## config.mk

```make
export PLATFORM = ihp-sg13g2
export DESIGN_NAME = instr_fetch
export DESIGN_NICKNAME = d
export VERILOG_FILES = /design/src/rtl/instr_fetch.sv
export SDC_FILE = /design/constraint.sdc
export NUM_CORES = 1
export LEC_CHECK = 0
export ABC_AREA = 0
export BUFFER_PORTS_ARGS = -buffer_cell sg13g2_buf_4
export CORE_AREA = 18 18 86 89
export DETAILED_ROUTE_END_ITERATION = 7
export DIE_AREA = 0 0 104 107
export PLACE_DENSITY = 0.9
export SYNTH_ARGS = -nofsm -noshare
export SYNTH_HDL_FRONTEND = slang
export SYNTH_SLANG_ARGS = --single-unit
```

## constraint.sdc

```tcl
create_clock -name clk -period 1.8 [get_ports clk]
set_input_delay 0.36 -clock clk [delete_from_list [all_inputs] [get_ports clk]]
set_output_delay 0.36 -clock clk [all_outputs]
set_load 0.01 [all_outputs]
```

## src/rtl/instr_fetch.sv

```systemverilog
// Instruction fetch: registered PC with branch, halt and advance counter.
// Define INSTR_FETCH_RELBR_EN for PC-relative branch targets.
module instr_fetch #(
  parameter int IW         = 8,
  parameter int START_ADDR = 0
) (
  input  logic          clk,
  input  logic          reset,
  input  logic          branchsig,
  input  logic          branchtype,
  input  logic [7:0]    BranchOut,
  input  logic [7:0]    cmp,
  input  logic          halt,
  output logic [IW-1:0] core,
  output logic          taken,
  output logic          halted,
  output logic [15:0]   icount
);

  localparam logic [IW-1:0] START = IW'(START_ADDR);

  logic [IW-1:0] target;
  logic [IW-1:0] next_pc;

  always_comb begin
    taken = branchsig & ~halt & (~branchtype | (|cmp));
  end

`ifdef INSTR_FETCH_RELBR_EN
  // offset is signed; the sum wraps modulo 2^IW
  always_comb begin
    target = core + IW'($signed(BranchOut));
  end
`else
  always_comb begin
    target = IW'(BranchOut);
  end
`endif

  always_comb begin
    next_pc = taken ? target : core + IW'(1);
  end

  always_ff @(posedge clk or posedge reset) begin
    if (reset) begin
      core   <= START;
      halted <= 1'b0;
      icount <= 16'h0000;
    end else if (halt) begin
      halted <= 1'b1;
    end else begin
      core <= next_pc;
      if (icount != 16'hFFFF)
        icount <= icount + 16'h0001;
    end
  end

endmodule

```

---- Yosys cells after proc, flatten, opt, wreduce, memory -nomap -nowiden ----
Cells that the tools add are included.
word-level totals
  memories ................................ 0
  latch bits .............................. 0
  bits of input ports ..................... 21
  bits in registers ....................... 25
  RAM bits ................................ 0
  ROM bits ................................ 0
  output and inout bits ................... 26
operators by class
  div/mod/pow operators ................... 0
  muxes and demuxes ....................... 1
  multiply operators ...................... 0
  shifts and indexed selects .............. 0
  reduce and logical (&&, ||, !) cells .... 2
  eq/ne operators ......................... 1
  order comparisons ....................... 0
  $add $sub $neg .......................... 2
  bitwise gates (word level) .............. 5
operators by type and width
  operator                                                         number
  16-bit by 1-bit adder with 16-bit output, second input constant  1
  16-bit != test, second input constant                            1
  8-bit by 1-bit adder with 8-bit output, second input constant    1
  8-bit 2-to-1 mux                                                 1
  8-bit OR reduction                                               1
  1-bit bitwise AND                                                2
  1-bit inverter                                                   2
  2-bit AND reduction                                              1
  1-bit bitwise OR                                                 1

---- Longest topological paths before layout ----
Gate-level depths: netlist of the first run.
  word-level depth ........................ 4
  gate-level depth with buffers ........... 5
  gate-level depth less buffers ........... 4

---- Worst setup path before layout of the first run ----
OpenSTA, ideal clock, no wires.
  kind .................................... input -> output
  start point ............................. input port cmp[6]
  end point ............................... output port taken
  arrival ................................. 0.821 ns
  setup slack ............................. 0.619 ns
  stages on the path ...................... 3
  data required time ...................... 1.440 ns
  buffers on the path ..................... 0
  cells stage by stage .................... nor4_1 > and4_1 > nor2_1
between the ends
  cells in the longest elaborated chain, start to end .. 3
ends and longest elaborated chain
  element             line  text
  start, declared     12    input logic [7:0] cmp,
  8-bit OR reduction  26    taken = branchsig & ~halt & (~branchtype | (|cmp));
  1-bit bitwise OR    26
  1-bit bitwise AND   26
  end, declared       15    output logic taken,
Every way passes these cells.

---- Final worst setup path of the first run ----
Ends and elaborated chain as after synthesis.

==> reports/results.ini, run 1 <==
[place]
gp_congestion = 0.578
io_buffers = 46
hpwl_um = 4240

[status]
status = finished clean

[die]
io_pins = 47
initial_utilization = 0.539
core-area_sq_um = 4600
die_w_um = 104
num_rows = 18
die_h_um = 107
tap_cells = 0
die_area_sq_um = 11100

[clocking]
clk_latency_ns = 0.20
cts_buffer_depth = 2
cts_setup_buffers = 0
post_cts_resized = 0
numCtsBuffers = 5
h-tree-depth = 2
clkSinkCount = 25
cts_root_buf = buf_2
cts_tree = built
holdBufCountCts = 0
path_clk_slew_ns = 0.07

[setup_path]
crit_chain = buf_4 > nor4_1 > and4_1 > nor2_1 > buf_4
cp_slowest_stage_delay_ns = 0.24
critPathCaptureType = primary output
cpMostUsedCell = buf_4
crit_type = in -> out
startpoint_type = primary input
path_max_fanout = 3
worstPathRequired_ns = 1.44
critPathArrivalTime_ns = 1.02
worst_path_max_delay_cell = and4_1

[timing]
drv_fanout = 0
tightest_slew_ns = 0.390
min_period_ns = 1.38
finalSetupViolCount = 0
relSlewSlack = 0.844
skew_ns = 0.00172
slew_violations = 0
tns_ns = 0
timing.fmax_mhz = 726
hold_violations = 0
period_share = 0.765
rsz0062_at_grt = no

[detailed_routing]
antenna_left = 0
first_pass_iters = 4
wire_per_inst_um = 25.2
routed_wl_um = 5250
drtIter0Drc = 53
routed-via-count = 1305
vias_per_cell = 6.27
drc = 0

[pwr]
leakage_nw = 112
peakVddDrop_v = 0.00220
p_per_area_nw_per_um2 = 462

[global_routing]
antenna_found_initial = 0
grt_pass1_vias = 1302
grt_usage = 0.0696
grt_overflow = 0
grt_max_degree = 9
grt_pass1_wl_um = 8420

[synthesis]
synth.yosys.seq_area_share = 0.493
syn_avg_cell_area_sq_um = 16.5
ys_ff_latch = 25
ys.flop_type = dfrbpq_1
syn_area_sq_um = 2480
synth_fp_nets = 171
synth_cell_type_count = 29
synthCells = 150
yosysWarnings = 1

[cells_and_area]
nNetsFinal = 228
multi_input_area_sq_um = 1190
drive_gt1_frac = 0.269
antenna_cells = 0
ff_latch_area_sq_um = 1220
utilization = 0.703
area_delta_synth_final_pct = 30.4
fill_cells = 196

[job]
drv_cap = 0

[min_path]
hp-class = reg -> reg

-- power by group --
part / total [mW] / switching, mW / internal [mW]
logic: 0.354 / 0.152 / 0.202
registers: 0.964 / 0.0898 / 0.874
clock network: 0.179 / 0.118 / 0.0609
total: 1.50 / 0.359 / 1.14
-- layout make-up --
class | count | share of cell area
Clock buffer | 5 | 0.0140
Clock inverter | 3 | 0.00504
Inverter | 7 | 0.0118
Multi-Input combinational cell | 114 | 0.367
Sequential cell | 25 | 0.378
Timing Repair Buffer | 54 | 0.224
-- layout by cell type, fill, tap and decap left out, types with 3 or more instances in the layout --
cell type and count:
xnor2_1 3, nand4_1 10, nor2b_1 6, nor2_1 8
a21oi_1 6, o21ai_1 6, nand3_1 11, buf_1 8
mux2_1 5, buf_2 5, inv_1 10, buf_4 46
nand2b_1 5, nand3b_1 9, dfrbpq_1 25, nand2_1 18
a22oi_1 6, or2_1 3, or4_1 3
-- per-layer routing --
layer   GRT usage  wire length, um  vias up  share of wire
Metal1          -                -      671              -
Metal2      0.189             2830      609           0.54
Metal3      0.102             2320       25           0.44
Metal4    0.00137              102        0          0.019
Metal5          0                0        -              0
-- per-stage QoR --
stage                     setup slack (ns)  instances  hold WS, ns  instance area, sq um  power [mW]
after floorplan                      0.619        150        0.294                  2480        1.12
after global placement               0.455        200        0.286                  3180        1.31
after detailed placement             0.405        200        0.298                  3180        1.34
after CTS                            0.436        208        0.316                  3240        1.50
after global routing                 0.396        208        0.299                  3240        1.57
final                                0.423        208        0.314                  3240        1.50
-- cells in the mapped netlist, drive strengths merged (3+ instances only) --
library cell / count / area, sq um
or4: 3 / 43.5
and3: 4 / 50.8
and4: 3 / 45.4
mux2: 5 / 90.7
a21oi: 6 / 54.4
inv: 7 / 38.1
nand2: 19 / 142
nor2: 8 / 58.1
a22oi: 6 / 65.1
dfrbpq: 25 / 1220
nand2b: 5 / 45.4
buf: 4 / 32.7
o21ai: 6 / 54.4
nor2b: 6 / 54.4
nor4: 3 / 43.5
or2: 3 / 27.2
xnor2: 3 / 43.5
nand3: 11 / 99.8
nand3b: 9 / 114
nand4: 10 / 109
-- critical path, delay by kind of cell --
kind | cells | cell delay (ns)
buf+inv | 2 | 0.15
simple gates | 3 | 0.51
-- registers in the layout, summed over array words and instances, names as in the netlist --
register,flops
core,8
halted,1
icount,16
-- worst paths after layout --
| kind | from | endpoint | slack [ns] | cells after the start |
|---|---|---|---|---|
| min reg2reg | icount[10] | icount[10] | 0.31 | 1 |
| min in group asynchronous | reset | icount[14] | 0.50 | 2 |
| max in group asynchronous | reset | icount[10] | 1.03 | 3 |
| min | icount[10] | icount[10] | 0.31 | 1 |
| max | cmp[6] | taken | 0.42 | 5 |
| max reg2reg | icount[7] | icount[5] | 0.53 | 4 |
-- cells by family after synthesis --
family | share of synthesized area
AND/OR/NAND/NOR | 0.348
flip-flops | 0.493
AO/OA/AOI/OAI | 0.0701
buffers and inverters | 0.0285
multiplexers | 0.0366
XOR/XNOR | 0.0234
Note: power is estimated with default switching activity, not from simulation.
==> inputs of run 2 (changes only) <==
Settings changed: CORE_AREA 18 18 86 89 to 18 18 89 92, DIE_AREA 0 0 104 107 to 0 0 107 110, PLACE_DENSITY 0.9 to 0.83.
Clock period 1.8 ns to 1.4 ns, I/O delays scaled along.
==> run 2 against run 1 <==
  * Clock power up 62%
  * Flip-flop and latch count unchanged
  * Clock-buffer cell count unchanged
  * Clock skew up 0.0013 ns
  * Worst setup slack worse by 0.29 ns
  * Worst hold slack worse by 0.048 ns
  * Critical endpoint is now icount[5]
==> reports/results.ini, run 2 (same netlist as run 1, synthesis figures left out) <==
[cells_and_area]
layout_common_cells = buf_4 (51), dfrbpq_1 (25), nand2_1 (18)
antenna_cells = 0  ; unchanged
largest_reg_flops = 16  ; unchanged
regMostFlops = icount
area_delta_synth_final_pct = 33.0
nNetsFinal = 233  ; +2.2%
final_common_cell = buf_4
reg.largest.list = icount x16, core x8, halted x1
drive_gt1_frac = 0.263  ; -0.00632
fill_cells = 252  ; +29%

[die]
die_h_um = 110  ; +2.8%
tap_cells = 0  ; unchanged
initial_utilization = 0.490  ; -0.0492
die_area_sq_um = 11800  ; +5.8%
core-area_sq_um = 5070  ; +10%
num_rows = 19  ; +1
die_w_um = 107  ; +2.9%
io_pins = 47  ; unchanged

[clocking]
clk_latency_ns = 0.19  ; about the same
numCtsBuffers = 5  ; unchanged
path_clk_slew_ns = 0.05  ; -0.02 ns
cts_root_buf = buf_4
cts_setup_buffers = 0  ; unchanged
cts_tree = built
cts_buffer_depth = 2  ; unchanged
post_cts_resized = 0  ; unchanged
h-tree-depth = 2  ; unchanged
holdBufCountCts = 0  ; unchanged
clkSinkCount = 25  ; unchanged

[detailed_routing]
antenna_left = 0  ; unchanged
routed-via-count = 1318  ; +1.0%
first_pass_iters = 4  ; unchanged
routed_wl_um = 5120  ; -2.5%
drtIter0Drc = 85  ; +60%
wire_per_inst_um = 24.0  ; -4.8%
metal3_length_um = 2290  ; -1.4%
drt-metal2-wl_um = 2670  ; -5.4%
vias_per_cell = 6.19  ; -1.4%
drc = 0  ; unchanged
wl_metal4_um = 158  ; +55%

[place]
gp_congestion = 0.589  ; +1.8%
post-place-ws_ns = 0.170  ; -0.235 ns
hpwl_um = 4300  ; +1.5%
io_buffers = 46  ; unchanged

[global_routing]
grt_overflow = 0  ; unchanged
antenna_found_initial = 0  ; unchanged
grt_max_degree = 9  ; unchanged
grt_pass1_vias = 1335  ; +2.5%
grt_usage = 0.0643  ; -0.00529
grt_pass1_wl_um = 8460  ; +0.43%

[pwr]
p_per_area_nw_per_um2 = 603  ; +30%
leakage_nw = 135  ; +20%
peakVddDrop_v = 0.00284  ; +29%

[timing]
finalSetupViolCount = 0  ; unchanged
finalWorstSetupSlack_ns = 0.128  ; -0.295 ns
tightest_slew_ns = 0.392  ; +0.00205 ns
timing.fmax_mhz = 786
relSlewSlack = 0.844  ; about the same
drv_fanout = 0  ; unchanged
hold_violations = 0  ; unchanged
rsz0062_at_grt = no
min_period_ns = 1.27
skew_ns = 0.00304  ; +0.00132 ns
tns_ns = 0  ; unchanged
period_share = 0.908
slew_violations = 0  ; unchanged

[setup_path]
path_max_fanout = 6  ; +3
worst_path_max_delay_cell = nand4_1
startpoint_type = flip-flop
crit_chain = and4_2 > and3_2 > nand4_1 > a21oi_1
critPathCaptureType = flip-flop
cp_slowest_stage_delay_ns = 0.33  ; +0.09 ns
crit_type = reg -> reg
worstPathRequired_ns = 1.46  ; +0.02 ns
critPathArrivalTime_ns = 1.33  ; +0.31 ns

[status]
status = finished clean

[min_path]
hp-class = in -> reg

[job]
drv_cap = 0  ; unchanged

run 2: cell types whose count changed in the layout (fill, tap and decap cells not counted):
cell / change
buf_1: +5
buf_2: -5
buf_4: +5
run 2: report_power, final:
part | total, mW | internal [mW] | switching, mW
combinational | 0.457 | 0.262 | 0.194
sequential | 1.24 | 1.13 | 0.112
clock | 0.290 | 0.138 | 0.152
total | 1.99 | 1.53 | 0.458
run 2: final timing paths:
path / slack (ns) / cells after the start / start / to
max: 0.13 / 4 / icount[7] / icount[5]
min: 0.27 / 3 / BranchOut[0] / core[0]
max reg2reg: 0.13 / 4 / icount[7] / icount[5]
min reg2reg: 0.31 / 2 / icount[5] / icount[5]
max in group asynchronous: 0.72 / 3 / reset / core[5]
min in group asynchronous: 0.39 / 2 / reset / core[1]
run 2: worst max-delay path, delay by kind of cell, from the launching register on:
kind / cells / cell delay (ns)
AOI/OAI and AO/OA: 1 / 0.14
DFF: 1 / 0.25
and+or+nand+nor: 3 / 0.75
run 2: stage by stage:
step / hold WS [ns] / power (mW) / instance area (sq um) / cells / util
floorplan: 0.294 / 1.44 / 2480 / 150 / -
global placement: 0.283 / 1.69 / 3210 / 205 / 0.634
detailed placement: 0.298 / 1.72 / 3210 / 205 / 0.634
CTS: 0.260 / 2.00 / 3300 / 213 / 0.651
global route: 0.267 / 2.09 / 3300 / 213 / 0.651
finish: 0.266 / 1.99 / 3300 / 213 / 0.651
run 2: area by class of cell:
type                       count  area [sq um]  share of cell area
sequential                    25          1220               0.371
timing repair buffer          59           762               0.231
clock buffer                   5          72.6              0.0220
inverter                       7          38.1              0.0115
multi-input combinational    114          1190               0.360
clock inverter                 3          16.3             0.00495
run 2: layer usage:
layer,part of all wire,GRT usage,up-vias
Metal1,-,-,689
Metal2,0.52,0.167,590
Metal3,0.45,0.0967,39
Metal4,0.031,0,0
Metal5,0,0,-
==> inputs of run 3 (changes only) <==
Settings changed: CORE_AREA 18 18 89 92 to 18 18 86 89, DIE_AREA 0 0 107 110 to 0 0 104 107, PLACE_DENSITY 0.83 to 0.9, RECOVER_POWER set to 100.
Clock period 1.4 ns to 1.6 ns, I/O delays scaled along.
==> run 3 against run 2 <==
  * Critical path depth rose by 1
  * First-iteration DRC count rose by 32%
  * Global-route usage rose by 0.93 points
  * Die area fell by 5.5%
  * Non-clock buffer count fell by 4
  * Combinational power fell by 21%
  * Clock power fell by 31%
  * Worst hold slack improved by 0.029 ns
  * Clock-buffer cell count did not move
  * Sequential share of layout area rose by 1.4 points
  * Clock skew rose by 0.0074 ns
  * Flip-flop and latch count did not move
==> reports/results.ini, run 3 (same netlist as run 1, synthesis figures left out) <==
[status]
status = finished clean

[die]
die_h_um = 107  ; -2.7%
num_rows = 18  ; -1
core-area_sq_um = 4600  ; -9.1%
die_area_sq_um = 11100  ; -5.5%
tap_cells = 0  ; unchanged
io_pins = 47  ; unchanged
die_w_um = 104  ; -2.8%
initial_utilization = 0.539  ; +0.0492

[timing]
hold_ws_ns = 0.295  ; +0.0289 ns
timing.fmax_mhz = 701
skew_ns = 0.0105  ; +0.00744 ns
min_period_ns = 1.43
tns_ns = 0  ; unchanged
tightest_slew_ns = 0.403  ; +0.0113 ns
finalSetupViolCount = 0  ; unchanged
drv_fanout = 0  ; unchanged
period_share = 0.892
slew_violations = 0  ; unchanged
relSlewSlack = 0.839  ; -0.00450
rsz0062_at_grt = no
finalWorstSetupSlack_ns = 0.173  ; +0.0445 ns
hold_violations = 0  ; unchanged

[detailed_routing]
wire_per_inst_um = 26.4  ; +9.7%
routed-via-count = 1332  ; +1.1%
routed_wl_um = 5510  ; +7.7%
antenna_left = 0  ; unchanged
vias_per_cell = 6.37  ; +3.0%
first_pass_iters = 4  ; unchanged
drc = 0  ; unchanged
drtIter0Drc = 112  ; +32%

[min_path]
hold_path_depth = 3  ; unchanged
hp-class = in -> reg
hold_start = BranchOut[0]
worstHoldEndpoint = core[0]

[cells_and_area]
utilization = 0.691  ; +0.0394
area_delta_synth_final_pct = 28.1
stdcell_area_sq_um = 3180  ; -3.6%
drive_gt1_frac = 0.120  ; -0.143
antenna_cells = 0  ; unchanged
final_common_cell = dfrbpq_1
largest_reg_flops = 16  ; unchanged
nNetsFinal = 229  ; -1.7%
regMostFlops = icount
layout_common_cells = dfrbpq_1 (25), dlygate4sd2_1 (21), nand2_1 (18), buf_4 (18), buf_1 (16)
stdcell_count = 209  ; -1.9%
reg.largest.list = icount x16, core x8, halted x1

[setup_path]
crit_chain = dlygate4sd2_1 > nor4_1 > and4_1 > nor2_1 > buf_4
worstPathRequired_ns = 1.28  ; -0.18 ns
critPathBufInv = 2  ; +2
cp_slowest_stage_delay_ns = 0.24  ; -0.09 ns
crit_family = simple AND/OR/NAND/NOR gates
path_max_fanout = 3  ; -3
rr_startpoint = icount[0]
worst_r2r_endpoint = icount[12]
critPathCaptureType = primary output
critPathArrivalTime_ns = 1.11  ; -0.22 ns
rr_worst_depth = 5  ; +1
r2r_slack_ns = 0.25  ; +0.12 ns
worst_path_max_delay_cell = and4_1
crit_type = in -> out
startpoint_type = primary input

[pwr]
p_per_area_nw_per_um2 = 515  ; -15%
post-layout-total-power_mw = 1.64  ; -18%
peakVddDrop_v = 0.00834  ; +190%
leakage_nw = 104  ; -23%

[place]
post-place-ws_ns = 0.244  ; +0.0737 ns
hpwl_um = 4550  ; +5.8%
dp.cells = 201  ; -2.0%
gp_congestion = 0.569  ; -3.3%
io_buffers = 46  ; unchanged
placed_cell_area_sq_um = 3180  ; -0.90%

[clocking]
cts_tree = built
h-tree-depth = 2  ; unchanged
clk_latency_ns = 0.21  ; +0.02 ns
holdBufCountCts = 0  ; unchanged
cts_setup_buffers = 0  ; unchanged
cts_root_buf = buf_2
clkSinkCount = 25  ; unchanged
cts_buffer_depth = 2  ; unchanged
path_clk_slew_ns = 0.08  ; +0.03 ns
post_cts_resized = 0  ; unchanged
numCtsBuffers = 5  ; unchanged

[global_routing]
grt_overflow = 0  ; unchanged
grt_usage = 0.0736  ; +0.00931
grt_pass1_vias = 1276  ; -4.4%
grt_max_degree = 9  ; unchanged
grt_pass1_wl_um = 8680  ; +2.6%
antenna_found_initial = 0  ; unchanged

[job]
drv_cap = 0  ; unchanged

## run 3: cell types whose count changed in the layout (fill, tap and decap cells not counted), sizes merged
cell and change:
dlygate4sd2 +21, buf -25
## run 3: worst max-delay path by stage
stage	startpoint	to	slack [ns]	depth (start not counted)
after floorplan	halt	icount[14]	0.50	4
after global placement	cmp[6]	core[5]	0.31	6
after detailed placement	cmp[6]	core[7]	0.24	6
after CTS	icount[7]	icount[5]	0.30	4
after global routing	cmp[6]	taken	0.13	5
final	cmp[6]	taken	0.17	5
## run 3: layout make-up
class                           count  area [sq um]
Clock buffer                        5          45.4
Clock inverter                      3          16.3
Fill cell                         233          1420
Inverter                            7          38.1
Multi-Input combinational cell    114          1170
Sequential cell                    25          1220
Timing Repair Buffer               55           682
## run 3: where the power goes
| part | total [mW] | internal, mW | switching [mW] |
|---|---|---|---|
| clock network | 0.199 | 0.0685 | 0.130 |
| logic | 0.362 | 0.191 | 0.170 |
| registers | 1.08 | 0.983 | 0.0945 |
## run 3: routing by layer
metal   global-route usage  up-vias  routed length, um
Metal5                   0        -                  0
Metal1                   -      677                  -
Metal3              0.0958       38               2330
Metal4                   0        0                168
Metal2               0.217      617               3010
## run 3: worst register-to-register path: stages, from the launching register on
cell and delay [ns]:
dfrbpq_1 0.25, nand2_1 0.11, nor4_1 0.39, buf_1 0.21, nand3_1 0.12, mux2_1 0.15
